**config.mk**
```make
export PLATFORM = asap7
export DESIGN_NAME = uart_rx
export DESIGN_NICKNAME = d
export VERILOG_FILES = /design/src/rtl/uart_pkg.sv /design/src/rtl/uart_sync2.sv /design/src/rtl/uart_rx.sv
export SDC_FILE = /design/constraint.sdc
export NUM_CORES = 1
export LEC_CHECK = 0
export ABC_AREA = 1
export BUFFER_PORTS_ARGS = -buffer_cell BUFx2_ASAP7_75t_R
export CAP_MARGIN = 20
export CORE_MARGIN = 1
export CORE_UTILIZATION = 50
export CORNER = WC
export CTS_CLUSTER_SIZE = 16
export DETAILED_ROUTE_END_ITERATION = 12
export PLACE_DENSITY = 0.77
export SLEW_MARGIN = 5
export SYNTH_ARGS = -nofsm -noshare
export SYNTH_HDL_FRONTEND = slang
export SYNTH_HIERARCHICAL = 1
export SYNTH_MINIMUM_KEEP_SIZE = 0
export SYNTH_SLANG_ARGS = --single-unit
```
**constraint.sdc**
```tcl
# times in ps, capacitances in fF
create_clock -name clk_in -period 480 [get_ports clk_in]
set_input_delay 0 -clock clk_in [delete_from_list [all_inputs] [get_ports clk_in]]
set_output_delay 0 -clock clk_in [all_outputs]
set_load 10 [all_outputs]
```
**src/rtl/uart_pkg.sv**
```systemverilog
// Shared UART definitions: FSM states, line idle level, default frame geometry.
// No logic; constants only. Also consumed by the future uart_tx.
// No backpressure involved.
package uart_pkg;

  typedef enum logic [2:0] {
    IDLE,
    START,
    DATA,
    PARITY,
    STOP,
    BREAK
  } uart_state_t;

  localparam logic UART_IDLE_LEVEL     = 1'b1;
  localparam int   UART_DEF_OVERSAMPLE = 16;
  localparam int   UART_DEF_DATA_BITS  = 8;

endpackage

```
**src/rtl/uart_sync2.sv**
```systemverilog
// Two-flop synchronizer for an asynchronous input, reset value parameterized.
// Latency: 2 clk_in cycles. No backpressure.
// Reused for any async pin; RST_VAL should match the pin's idle level.
module uart_sync2 #(
  parameter logic RST_VAL = 1'b0
) (
  input  logic clk_in,
  input  logic rst,
  input  logic d,
  output logic q
);

  logic meta;

  always_ff @(posedge clk_in or posedge rst) begin
    if (rst) begin
      meta <= RST_VAL;
      q    <= RST_VAL;
    end else begin
      meta <= d;
      q    <= meta;
    end
  end

endmodule

```
**src/rtl/uart_rx.sv**
```systemverilog
// UART receiver, 16x oversampled, optional even parity via UART_RX_PARITY_EN.
// Latency: data_valid 155 clk_in after start edge (8N1, baud_tick tied high).
// Backpressure: none; a byte landing while one is pending overwrites it and pulses overrun.
module uart_rx
  import uart_pkg::*;
#(
  parameter int DATA_BITS  = UART_DEF_DATA_BITS,
  parameter int OVERSAMPLE = UART_DEF_OVERSAMPLE
) (
  input  logic                 clk_in,
  input  logic                 rst,
  input  logic                 baud_tick,
  input  logic                 rx_serial,
  input  logic                 data_ack,
  output logic [DATA_BITS-1:0] data_out,
  output logic                 data_valid,
  output logic                 frame_error,
  output logic                 overrun,
  output logic                 busy
`ifdef UART_RX_PARITY_EN
  ,
  output logic                 parity_error
`endif
);

  localparam int CNT_W = $clog2(OVERSAMPLE);
  localparam int IDX_W = $clog2(DATA_BITS);
  localparam logic [CNT_W-1:0] CNT_MID  = CNT_W'(OVERSAMPLE / 2 - 1);
  localparam logic [CNT_W-1:0] CNT_END  = CNT_W'(OVERSAMPLE - 1);
  localparam logic [IDX_W-1:0] IDX_LAST = IDX_W'(DATA_BITS - 1);

  uart_state_t          state;
  logic [CNT_W-1:0]     cnt;
  logic [IDX_W-1:0]     idx;
  logic [DATA_BITS-1:0] shreg;
  logic                 rx_s;
`ifdef UART_RX_PARITY_EN
  logic                 par_bit;
`endif

  uart_sync2 #(.RST_VAL(UART_IDLE_LEVEL)) u_sync (
    .clk_in (clk_in),
    .rst    (rst),
    .d      (rx_serial),
    .q      (rx_s)
  );

  always_ff @(posedge clk_in or posedge rst) begin
    if (rst) begin
      state       <= IDLE;
      cnt         <= '0;
      idx         <= '0;
      shreg       <= '0;
      data_out    <= '0;
      data_valid  <= 1'b0;
      frame_error <= 1'b0;
      overrun     <= 1'b0;
      busy        <= 1'b0;
`ifdef UART_RX_PARITY_EN
      par_bit      <= 1'b0;
      parity_error <= 1'b0;
`endif
    end else begin
      frame_error <= 1'b0;
      overrun     <= 1'b0;
`ifdef UART_RX_PARITY_EN
      parity_error <= 1'b0;
`endif
      if (data_ack && data_valid) data_valid <= 1'b0;
      // A completing frame below overrides the ack-clear above.
      if (baud_tick) begin
        case (state)
          IDLE: begin
            if (rx_s != UART_IDLE_LEVEL) begin
              state <= START;
              cnt   <= '0;
              busy  <= 1'b1;
            end
          end
          START: begin
            if (cnt == CNT_MID) begin
              cnt <= '0;
              if (rx_s != UART_IDLE_LEVEL) begin
                state <= DATA;
                idx   <= '0;
              end else begin
                state <= IDLE;
                busy  <= 1'b0;
              end
            end else begin
              cnt <= cnt + 1'b1;
            end
          end
          DATA: begin
            if (cnt == CNT_END) begin
              cnt   <= '0;
              shreg <= {rx_s, shreg[DATA_BITS-1:1]};
              if (idx == IDX_LAST) begin
`ifdef UART_RX_PARITY_EN
                state <= PARITY;
`else
                state <= STOP;
`endif
              end else begin
                idx <= idx + 1'b1;
              end
            end else begin
              cnt <= cnt + 1'b1;
            end
          end
`ifdef UART_RX_PARITY_EN
          PARITY: begin
            if (cnt == CNT_END) begin
              cnt     <= '0;
              par_bit <= rx_s;
              state   <= STOP;
            end else begin
              cnt <= cnt + 1'b1;
            end
          end
`endif
          STOP: begin
            if (cnt == CNT_END) begin
              cnt <= '0;
              if (rx_s == UART_IDLE_LEVEL) begin
                data_out   <= shreg;
                data_valid <= 1'b1;
                overrun    <= data_valid && !data_ack;
`ifdef UART_RX_PARITY_EN
                parity_error <= (par_bit != ^shreg);
`endif
                state <= IDLE;
                busy  <= 1'b0;
              end else begin
                frame_error <= 1'b1;
                state       <= BREAK;
              end
            end else begin
              cnt <= cnt + 1'b1;
            end
          end
          BREAK: begin
            if (rx_s == UART_IDLE_LEVEL) begin
              state <= IDLE;
              busy  <= 1'b0;
            end
          end
          default: begin
            state <= IDLE;
            busy  <= 1'b0;
          end
        endcase
      end
    end
  end

endmodule

```
# Word level (Yosys, flattened, before mapping)
# Index checks and enable logic that the tools add are counted.
# classes
n_addsub	2
n_mux	36
bitwise_logic	1
n_reduce_logical	13
eq_ne	15
# op_table
op	count
3-bit 2-to-1 mux	11
1-bit 2-to-1 mux	17
3-bit case mux with 5 select lines	1
2-bit != test (second input constant)	7
4-bit 2-to-1 mux	3
4-bit case mux with 3 select lines	1
3-bit == test (second input constant)	3
7-bit AND reduction	1
3-bit case mux with 2 select lines	1
3-bit AND reduction	2
6-bit AND reduction	1
1-bit case mux with 5 select lines	1
5-bit AND reduction	1
4-bit by 1-bit adder with 4-bit output (second input constant)	1
4-bit by 3-bit == test with 1-bit output (second input constant)	1
4-bit == test (second input constant)	1
4-bit AND reduction	1
3-bit by 1-bit adder with 3-bit output (second input constant)	1
3-bit by 1-bit == test with 1-bit output (second input constant)	1
3-bit by 2-bit == test with 1-bit output (second input constant)	1
3-bit logical NOT	1
3-bit nonzero test	1
1-bit logical AND	2
2-bit 2-to-1 mux	1
5 further kinds	5
# totals
word_cells	78
input_bits	5
ff_bits	32

# Depth between registers and ports, before layout
# Gate-level depths: netlist (run 1).
# logic_depth
word_depth	6
mapped_depth	8
mapped_depth_nobuf	8

# Cells and area by module
# The synthesis (run 1) kept the hierarchy.
# by_module_without_submodules
mod	cells_per_inst	area_per_inst_um2	seq_area_each_um2	instances
uart_rx	183	25.282	11.372	1
uart_sync2	6	1.021	0.758	1

# Worst setup path before layout (run 1)
# Ideal clock, no wire load.
# synth_timing
kind	register -> register
from	register cnt[2]
to	register overrun
path_stages_with_launch	7
setup_ps	35.5
required_time_ps	444.5
n_path_buf	1
arrival_ps	344.4
path_slack_ps	100.1
path_cell_list	DFFASRHQNx1 -> NOR2x1 -> NAND2x2 -> OR2x6 -> NOR2x2 -> BUFx6f -> AND3x4
# synth_between
elab_chain_cells	4
# synth_lines
element	line_no	source
from (decl)	uart_rx.sv:33	logic [CNT_W-1:0] cnt;
from (signal assigned)	uart_rx.sv:91	cnt <= cnt + 1'b1;
from (signal assigned)	uart_rx.sv:108	cnt <= cnt + 1'b1;
from (signal assigned)	uart_rx.sv:139	cnt <= cnt + 1'b1;
4-bit == test	uart_rx.sv:123	if (cnt == CNT_END) begin
1-bit 2-to-1 mux	uart_rx.sv:123	
1-bit 2-to-1 mux	uart_rx.sv:72	case (state)
1-bit 2-to-1 mux	uart_rx.sv:71	if (baud_tick) begin
to (signal assigned)	uart_rx.sv:128	overrun <= data_valid && !data_ack;
to (decl)	uart_rx.sv:18	output logic overrun,
# Every way passes these cells.
# A chain may end at the register's enable or synchronous reset.

# Worst setup path after layout (run 1)
# layout_timing
from	register state[0]
to	register idx[0]
# layout_between
elab_chain_cells	3
# layout_lines
element	line_no	source
from (decl)	uart_rx.sv:32	uart_state_t state;
from (signal assigned)	uart_rx.sv:50	state <= IDLE;
from (signal assigned)	uart_rx.sv:75	state <= START;
from (signal assigned)	uart_rx.sv:84	state <= DATA;
3-bit by 1-bit == test with 1-bit output / 3-bit by 2-bit == test with 1-bit output (equally long branches)	uart_rx.sv:72	
2-bit != test (no line) / 2-bit nonzero test (equally long branches)	--	
6-bit AND reduction (no line)	--	
to (signal assigned)	uart_rx.sv:105	idx <= idx + 1'b1;
to (decl)	uart_rx.sv:34	logic [IDX_W-1:0] idx;
# Several ways; a longest one is shown, not always the timed one.

==> impl_results.md, run 1 <==
- DIE HEIGHT: a little over 9 microns
- Final Hold Viols: 0
- Tmin final: 419 ps
- CP top delay family: simple AND/OR/NAND/NOR gates
- Total global-route track usage: 0.0593
- Worst path max stage delay: ~150 ps
- Internal power: around 0.11 mW
- Cts repair resizes: 0
- Arrival time worst endpoint: ~470 ps
- Clock Latency Late Sink: around 76 ps
- Clock Path Buffers: 2
- Routed vias/inst: ~5.3
- Worst Path Max Fanout: 6
- Logic gate share of total power: 0.439
- Clock network power share: 0.205
- Starting Density: 0.522
- Starting DRT DRC Count: 5
- Largest net degree at the start of global routing: 31
- Port Buffers: 16
- Fmax: 2390 MHz
- CP Capture Type: flop
- Layout area overhead: 19.6%
- Placed insts: around 280
- Number of antenna diodes: 0
- Worst Path Buf+Inv: 0
- Seq/Total Area, Yosys: 0.461
- PwrDens: 6320 mW/mm^2
- Nets: ~260
- Total CTS buffers: 5
- Main combinational cell family by area after synthesis: simple AND/OR/NAND/NOR gates
- Slack of the critical path: 61.1 ps
- Vias in the first global route: roughly 1600
- CP startpoint kind: flop
- Fin crit share: 0.873
- XOR/XNOR share of the synthesized area: 0
- CP cell instances: NAND2x2 > NOR2x2 > NAND2x2 > NAND2x1 > NAND2x1 > OAI21x1 > OAI21x1
- Ratio of cells with drive above 1 in the final layout: 0.263
- Top post-synthesis cells by area: DFFASRHQNx1, NOR2x1, AO21x1, OAI21x1, INVx1
- Grt total ovfl: 0
- TritonCTS clock tree: done
- Worst slew pin tran: about 200 ps
- Sequential Power Share: 0.355
- Slew margin rel.: 0.372
- Warnings, synthesis: 33
- Peak supply drop: ~1.4 mV
- Most frequent cells in the layout: INVx1, BUFx2, DFFASRHQNx1, TIEHIx1, NOR2x1
- Hpwl dp: 284 microns
- P_leak: around 270 nW
- Switching share of power: 0.441
- Final-layout fill cell count: 281
- Die ar.: roughly 86 sq um
- Syn Std Cell Area: around 26 sq um
- Post CTS Setup Buffer Count: 0
- Avg WL per Cell: roughly 1.2 microns
- WL final: 378 microns
- Via Count: 1608
- Status: finished, final reports clean
- Cell taking the most area after synthesis: DFFASRHQNx1
- CP max stage cell: DFFASRHQNx1
- Place WS: between 60 and 70 ps
- Synth top area share: 0.461
- DR DRC count: 0
- P_sw: between 0.08 and 0.09 mW
- Max Slew Vio Count: 0
- DR pass1 iterations: 2
- # Max-Cap Violations: 0
- Critical Path RT: 528 ps
- WS Path Type: reg2reg
- Total Negative Setup Slacks: 0 ps
- Synth cell types: 26
- Root Buffer Master: BUFx2
- Cell Count, Final, Fillers Out: 303
- Clock Skew: between 7 and 8 ps
- Die X: around 9.3 microns
- CTS Hold Bufs: 12
- R2r setup slk: 61 ps
- Core ar.: 50.4 sq um
- Cells after synthesis: 189
- Synth Register Bits: 32
- # IOs: 17
- H-tree depth: 2
- Antenna violation net count after detailed routing: 0
- Clock sinks: 32
- Number of cell rows: 26
- Simple-Gate Fraction of Synth Area: 0.262
- Post-synthesis compound-gate area fraction: 0.175
- RSZ-0062 raised after global routing: false
- Adder-cell share of the synthesized area: 0.00499
- Final setup viols: 0
- GPL Wtd Cong: 0.513
- Worst hold path class: in2reg
- First-pass GRT wire length: ~660 microns
- Clock transition at the registers of the reported paths: about 47 ps
- Syn_area_per_cell: around 0.14 sq um
-- layer usage --
metal  routed length, microns  part of all wire  global-route usage
M2                        156              0.41               0.130
M5                          8             0.021              0.0173
M6                          0                 0                   0
M3                        196              0.52               0.120
M4                         17             0.045              0.0217
M7                          0                 0                   0
-- tightest hold or removal path, delay by kind of cell --
family                 cells  cell delay [ps]
buffers and inverters      4               77
and+or+nand+nor            1               40
-- layout make-up --
class	count	area, sq um	area share
timing repair buffer	28	2.04	0.0649
tie	32	1.40	0.0445
tap	52	1.52	0.0482
inverter	41	1.97	0.0626
clock inverter	1	0.0729	0.00232
sequential	32	12.1	0.386
clock buffer	7	0.714	0.0227
multi-input combinational	110	11.6	0.369
-- sequential cells by signal, indices dropped and copies added (netlist names) --
name and cells:
data_valid 1, u_sync/meta 1, data_out 8, frame_error 1, overrun 1, busy 1, cnt 4, state 3
idx 3, shreg 8, u_sync/q 1
-- cell usage after synthesis --
library cell and count:
AND3x4 1, BUFx6f 3, MAJx2 1, NOR2x1 26, OAI21x1 15, OA21x2 4, AO21x1 20, AOI21x1 3
NAND3x2 1, NAND2x2 5, BUFx2 1, INVx1 34, INVx2 3, AO22x1 1, OR3x1 1, OR2x6 1
NOR3x1 1, TIEHIx1 2, NAND3x1 4, NOR2x2 4, AND3x1 1, INVx3 4, AND2x2 3, NAND2x1 16
DFFASRHQNx1 32, AO21x2 2
-- final timing paths --
kind | start | end | cells past startpoint
setup reg to reg | state[0]$_DFFE_PP0P_ | idx[0]$_DFFE_PP0P_ | 7
hold reg to reg | u_sync/meta$_DFF_PP1_ | u_sync/q$_DFF_PP1_ | 1
max in group asynchronous | rst | shreg[3]$_DFFE_PP0P_ | 5
setup / recovery | state[0]$_DFFE_PP0P_ | idx[0]$_DFFE_PP0P_ | 7
hold / removal | data_ack | overrun$_DFF_PP0_ | 5
min in group asynchronous | rst | u_sync/q$_DFF_PP1_ | 6
-- cells by family (layout without fill, tap and decap cells) --
| group | Yosys count | after routing |
|---|---|---|
| compound gates | 45 | 45 |
| fa+ha+maj | 1 | 1 |
| buf+inv | 45 | 77 |
| flops | 32 | 32 |
| other cells | 2 | 32 |
| simple gates | 64 | 64 |
-- stage by stage --
stage	cell area, sq um	hold WS, ps	util	power [mW]
global placement	29.8	2.53	0.591	0.158
CTS	31.5	8.31	0.624	0.200
finish	31.5	13.1	0.624	0.199
detailed placement	29.8	3.53	0.591	0.158
floorplan	27.6	-33.6	-	0.151
global route	31.5	7.97	0.624	0.206
-- power groups by stage --
stage	Clock, mW	Combinational [mW]	Sequential, mW
detailed placement	0	0.0863	0.0721
floorplan	0	0.0821	0.0690
CTS	0.0415	0.0878	0.0707
finish	0.0408	0.0873	0.0706
global placement	0	0.0859	0.0719
global route	0.0433	0.0918	0.0713
(Power assumes the default switching activity.)
==> run 2: changes to the inputs <==
PLACE_DENSITY = 0.8   (was 0.77)
clock period = 350 ps   (was 480 ps; I/O delays follow)
==> run 2 against run 1 <==
The run now ends with setup timing unresolved. Fmax grew 10%. Die area is the same. Critical path depth is the same. Power grew 62%. Final area grew 14%. Register-to-register slack lost 91 ps. Utilization grew 8.8 points. Non-clock buffer count grew 42.
==> impl_results.md, run 2 (same netlist as run 1, synthesis figures left out) <==
- Number of cell rows: 26
- Clock sinks: 32
- Worst path max stage delay: 131 ps
- Top flop regs: data_out x8, shreg x8, cnt x4
- DR pass1 iterations: 4
- Slack of the critical path: -30.0 ps
- Fmax: around 2600 MHz
- Final instance area: 35.9 sq um
- Total CTS buffers: 5
- Hold path startpoint: data_ack
- PwrDens: roughly 9000 mW/mm^2
- Clock Path Buffers: 2
- RSZ-0062 raised after global routing: true
- R2r setup slk: -30 ps
- Fin crit share: 1.09
- DIE HEIGHT: 9.25 microns
- Total Negative Setup Slacks: -484 ps
- Status: complete, but fails checks
- Leading cell type in the layout, fill and taps excluded: BUFx2
- Worst hold path class: in2reg
- GPL Wtd Cong: approximately 0.50
- Hpwl dp: 312 microns
- Area after DPL: between 30 and 40 sq um
- Hold Crit Endpoint: overrun$_DFF_PP0_
- Final Hold Viols: 0
- Starting DRT DRC Count: 8
- Tmin final: approximately 380 ps
- Largest net degree at the start of global routing: 31
- Die X: 9.25 microns
- WL M2: ~150 microns
- Hold_ws: approximately 11 ps
- Hold path cells: 5
- # Max-Cap Violations: 0
- Most frequent cells in the layout: BUFx2, INVx1, DFFASRHQNx1, TIEHIx1
- TritonCTS clock tree: done
- Peak supply drop: slightly below 2 mV
- Via Count: 1792
- # IOs: 17
- R2R cell count: 7
- M3 wire length: 222 microns
- Total global-route track usage: 0.0647
- CP Capture Type: flop
- Die ar.: roughly 86 sq um
- Port Buffers: 16
- Starting Density: 0.522
- Grt total ovfl: 0
- Critical R2R Capture: state[0]$_DFFE_PP0P_
- Placed insts: 315
- Worst Path Max Fanout: 5
- Max Slew Vio Count: 0
- Final setup viols: 25
- Violated checks: setup timing
- Clock transition at the registers of the reported paths: just under 50 ps
- Antenna violation net count after detailed routing: 0
- Clock Latency Late Sink: 75 ps
- Clock Skew: roughly 8.4 ps
- Slew margin rel.: 0.380
- Routed vias/inst: between 5 and 6
- R2R Path Start: state[1]$_DFFE_PP0P_
- Layout area overhead: 36.5%
- Avg WL per Cell: between 1 and 1.5 microns
- Most used cell, CP: INVx2
- P_leak: 369 nW
- Wire length on M4: around 24 microns
- Critical Path RT: slightly below 400 ps
- H-tree depth: 2
- DR DRC count: 0
- Vias in the first global route: about 1700
- WS Path Type: reg2reg
- Core ar.: between 50 and 60 sq um
- Ratio of cells with drive above 1 in the final layout: 0.413
- Arrival time worst endpoint: between 400 and 500 ps
- First-pass GRT wire length: 712 microns
- CP max stage cell: DFFASRHQNx1
- Root Buffer Master: BUFx2
- CP cell instances: INVx2 > NOR2x1 > NAND3x1 > NAND3x2 > INVx2 > NAND2x2 > OAI21x1
- Number of antenna diodes: 0
- CP startpoint kind: flop
- Cell Count, Final, Fillers Out: approximately 350
- Fin util: 0.712
- Worst slew pin tran: between 150 and 200 ps
- WL final: 408 microns
- Nets: 297
[run 2: power by group]
part | switching, mW | total [mW] | internal [mW]
registers | 0.00966 | 0.0908 | 0.0811
clock network | 0.0278 | 0.0552 | 0.0273
logic | 0.0976 | 0.175 | 0.0772
total | 0.135 | 0.321 | 0.186
[run 2: worst max-delay path by stage]
stage | startpoint | endpoint | slack, ps | depth (start not counted)
2_1_floorplan | cnt[2]$_DFFE_PP0P_ | overrun$_DFF_PP0_ | -26 | 6
3_3_place_gp | state[0]$_DFFE_PP0P_ | cnt[0]$_DFFE_PP0P_ | -27 | 6
3_5_place_dp | state[0]$_DFFE_PP0P_ | cnt[0]$_DFFE_PP0P_ | -34 | 6
4_1_cts | state[1]$_DFFE_PP0P_ | state[0]$_DFFE_PP0P_ | -31 | 7
5_1_grt | state[1]$_DFFE_PP0P_ | state[0]$_DFFE_PP0P_ | -44 | 7
6_report | state[1]$_DFFE_PP0P_ | state[0]$_DFFE_PP0P_ | -30 | 7
[run 2: repair_timing]
action / in CTS / in global routing
pin swaps: 6 / 11
hold buffers: 12 / 0
resized for setup: 3 / 14
setup buffers: 4 / 6
cloned: 0 / 1
endpoints found under the hold margin: 43 / 0
endpoints found under the setup margin: 29 / 29
[run 2: per-stage QoR]
step / setup slack, ps / power [mW]
final: -30.0 / 0.321
after global routing: -43.7 / 0.333
after CTS: -31.4 / 0.312
after detailed placement: -34.3 / 0.247
after global placement: -26.7 / 0.246
after floorplan: -26.3 / 0.214
[run 2: critical path, delay by kind of cell, from the launching register on]
family	cells	cell delay [ps]
and+or+nand+nor	4	127
buffers and inverters	2	69
AOI/OAI and AO/OA	1	20
DFF	1	131
[run 2: area by class of cell]
cell class	instances	area (sq um)
inverters	41	1.98
well taps	52	1.52
fillers	244	14.5
tie cells	32	1.40
repair buffers	70	5.63
flip-flops and latches	32	12.1
clock buffers	7	0.714
clock inverters	1	0.0729
multi-input cells	110	12.5
[run 2: per-layer routing]
layer | GRT usage | share of wire
M7 | 0 | 0
M6 | 0 | 0
M5 | 0.0227 | 0.027
M4 | 0.0217 | 0.059
M3 | 0.143 | 0.54
M2 | 0.127 | 0.37
==> run 3: changes to the inputs <==
MAX_ROUTING_LAYER = M5   (was not set)
==> run 3 against run 2 <==
The run still ends with setup timing unresolved. Die area unchanged. Final area barely moved. Sequential cell count unchanged. Clock skew fell by 2.6 ps. Cell count decreased by 0.58%. Global-route usage is 2.4 points higher. Clock-buffer cell count stayed put. Via count grew 0.33%. Highest routed layer unchanged.
==> impl_results.md, run 3 (same netlist as run 1, synthesis figures left out) <==
- Final instance area: between 30 and 40 sq um
- Critical Path RT: just under 400 ps
- WS Path Type: reg2reg
- R2R cell count: 6
- Total Power: between 0.3 and 0.4 mW
- Via Count: between 1500 and 2000
- CP max stage cell: DFFASRHQNx1
- CP Capture Type: flop
- Die ar.: approximately 86 sq um
- Slew margin rel.: 0.378
- Multi-input logic area: about 12 sq um
- Fmax: between 2000 and 3000 MHz
- Stages on worst setup path: 6
- Arrival time worst endpoint: between 400 and 500 ps
- # Max-Cap Violations: 0
- Avg WL per Cell: 1.23 microns
- Max Slew Vio Count: 0
- DIE HEIGHT: 9.25 microns
- Worst Path Buf+Inv: 2
- Number of cell rows: 26
- Status: complete, but fails checks
- CP startpoint kind: flop
- Fin util: 0.712
- P_leak: about 370 nW
- Antenna violation net count after detailed routing: 0
- WL M2: about 150 microns
- Hold path startpoint: data_ack
- Top flop regs: data_out x8, shreg x8, cnt x4
- Peak supply drop: roughly 2 mV
- Total Negative Setup Slacks: -308 ps
- Cell Count, Final, Fillers Out: about 340
- Port Buffers: 16
- First-pass GRT wire length: 769 microns
- Clock transition at the registers of the reported paths: 44 ps
- Worst Path Max Fanout: 5
- Place WS: -35.0 ps
- Violated checks: setup timing
- Final setup viols: 26
- R2r setup slk: -24 ps
- Clock Path Buffers: 2
- Starting Density: 0.522
- Worst path max stage delay: roughly 120 ps
- R2R Path Start: state[1]$_DFFE_PP0P_
- Placed insts: roughly 320
- Register area: between 10 and 15 sq um
- Clock Skew: 5.80 ps
- Clock Latency Late Sink: around 73 ps
- Routed vias/inst: between 5 and 6
- Die X: roughly 9.3 microns
- Hpwl dp: roughly 320 microns
- CP cell instances: INVx2 > BUFx6f > MAJx2 > NOR2x2 > AND2x2 > OA21x2
- Layout area overhead: 36.4%
- Highest routed layer: M5
- Wire length on M4: 22 microns
- DR pass1 iterations: 3
- Final Hold Viols: 0
- PwrDens: about 8800 mW/mm^2
- # IOs: 17
- WL final: ~420 microns
- GPL Wtd Cong: roughly 0.55
- Largest net degree at the start of global routing: 31
- Ratio of cells with drive above 1 in the final layout: 0.405
- Leading cell type in the layout, fill and taps excluded: BUFx2
- H-tree depth: 2
- Fin crit share: 1.07
- Root Buffer Master: BUFx2
- Most frequent cells in the layout: BUFx2, INVx1, DFFASRHQNx1, TIEHIx1, NOR2x1
- Tmin final: around 370 ps
- DR DRC count: 0
- RSZ-0062 raised after global routing: true
- M3 wire length: 236 microns
- TritonCTS clock tree: done
- Number of antenna diodes: 0
- Final-layout fill cell count: about 260
- Worst hold path class: in2reg
- Worst slew pin tran: 199 ps
- Total global-route track usage: 0.0891
- Hold_ws: ~6.2 ps
- Hold path cells: 5
- Critical R2R Capture: cnt[0]$_DFFE_PP0P_
- Nets: between 200 and 300
- Total CTS buffers: 5
- Vias in the first global route: about 1800
- Slack of the critical path: -23.8 ps
- Clock sinks: 32
- CP top delay family: flip-flops
- Area after DPL: approximately 33 sq um
- Hold Crit Endpoint: data_valid$_DFF_PP0_
- Grt total ovfl: 0
- Starting DRT DRC Count: 30
- Core ar.: 50.4 sq um
==> run 3: repair_timing <==
item                                   CTS  global route
setup endpoints to repair               29            29
setup buffers                            8             1
hold buffers                            11             0
endpoints found under the hold margin   38             0
gates cloned                             1             0
pin swaps                               14            12
gates resized for setup                 12             3
==> run 3: layout make-up <==
type,count,share of cell area
flip-flops and latches,32,0.338
repair buffers,69,0.160
inverters,41,0.0553
tie cells,32,0.0390
well taps,52,0.0423
clock buffers,7,0.0199
multi-input cells,110,0.346
==> run 3: power breakdown <==
part	internal [mW]	leakage [nW]	total [mW]	switching, mW
logic	0.0754	289	0.175	0.0990
clock network	0.0264	11.3	0.0527	0.0263
registers	0.0811	73.2	0.0900	0.00879
==> run 3: worst register-to-register path, stage by stage, from the launching register on <==
cell and delay [ps]:
DFFASRHQNx1 124, INVx2 42, BUFx6f 39, MAJx2 44, NOR2x2 26, AND2x2 39
OA21x2 33
==> run 3: worst max-delay path by stage <==
stage	from	slack, ps	end
after floorplan	cnt[2]$_DFFE_PP0P_	-26	overrun$_DFF_PP0_
after global placement	state[0]$_DFFE_PP0P_	-27	cnt[0]$_DFFE_PP0P_
after detailed placement	state[0]$_DFFE_PP0P_	-35	cnt[0]$_DFFE_PP0P_
after CTS	state[1]$_DFFE_PP0P_	-23	state[0]$_DFFE_PP0P_
after global routing	state[1]$_DFFE_PP0P_	-34	cnt[0]$_DFFE_PP0P_
final	state[1]$_DFFE_PP0P_	-24	cnt[0]$_DFFE_PP0P_
==> run 3: layer usage <==
metal	GRT usage	vias to the layer above
M3	0.150	52
M4	0.0212	13
M1	-	743
M5	0.0197	0
M2	0.140	990
M7	-	-
M6	-	0
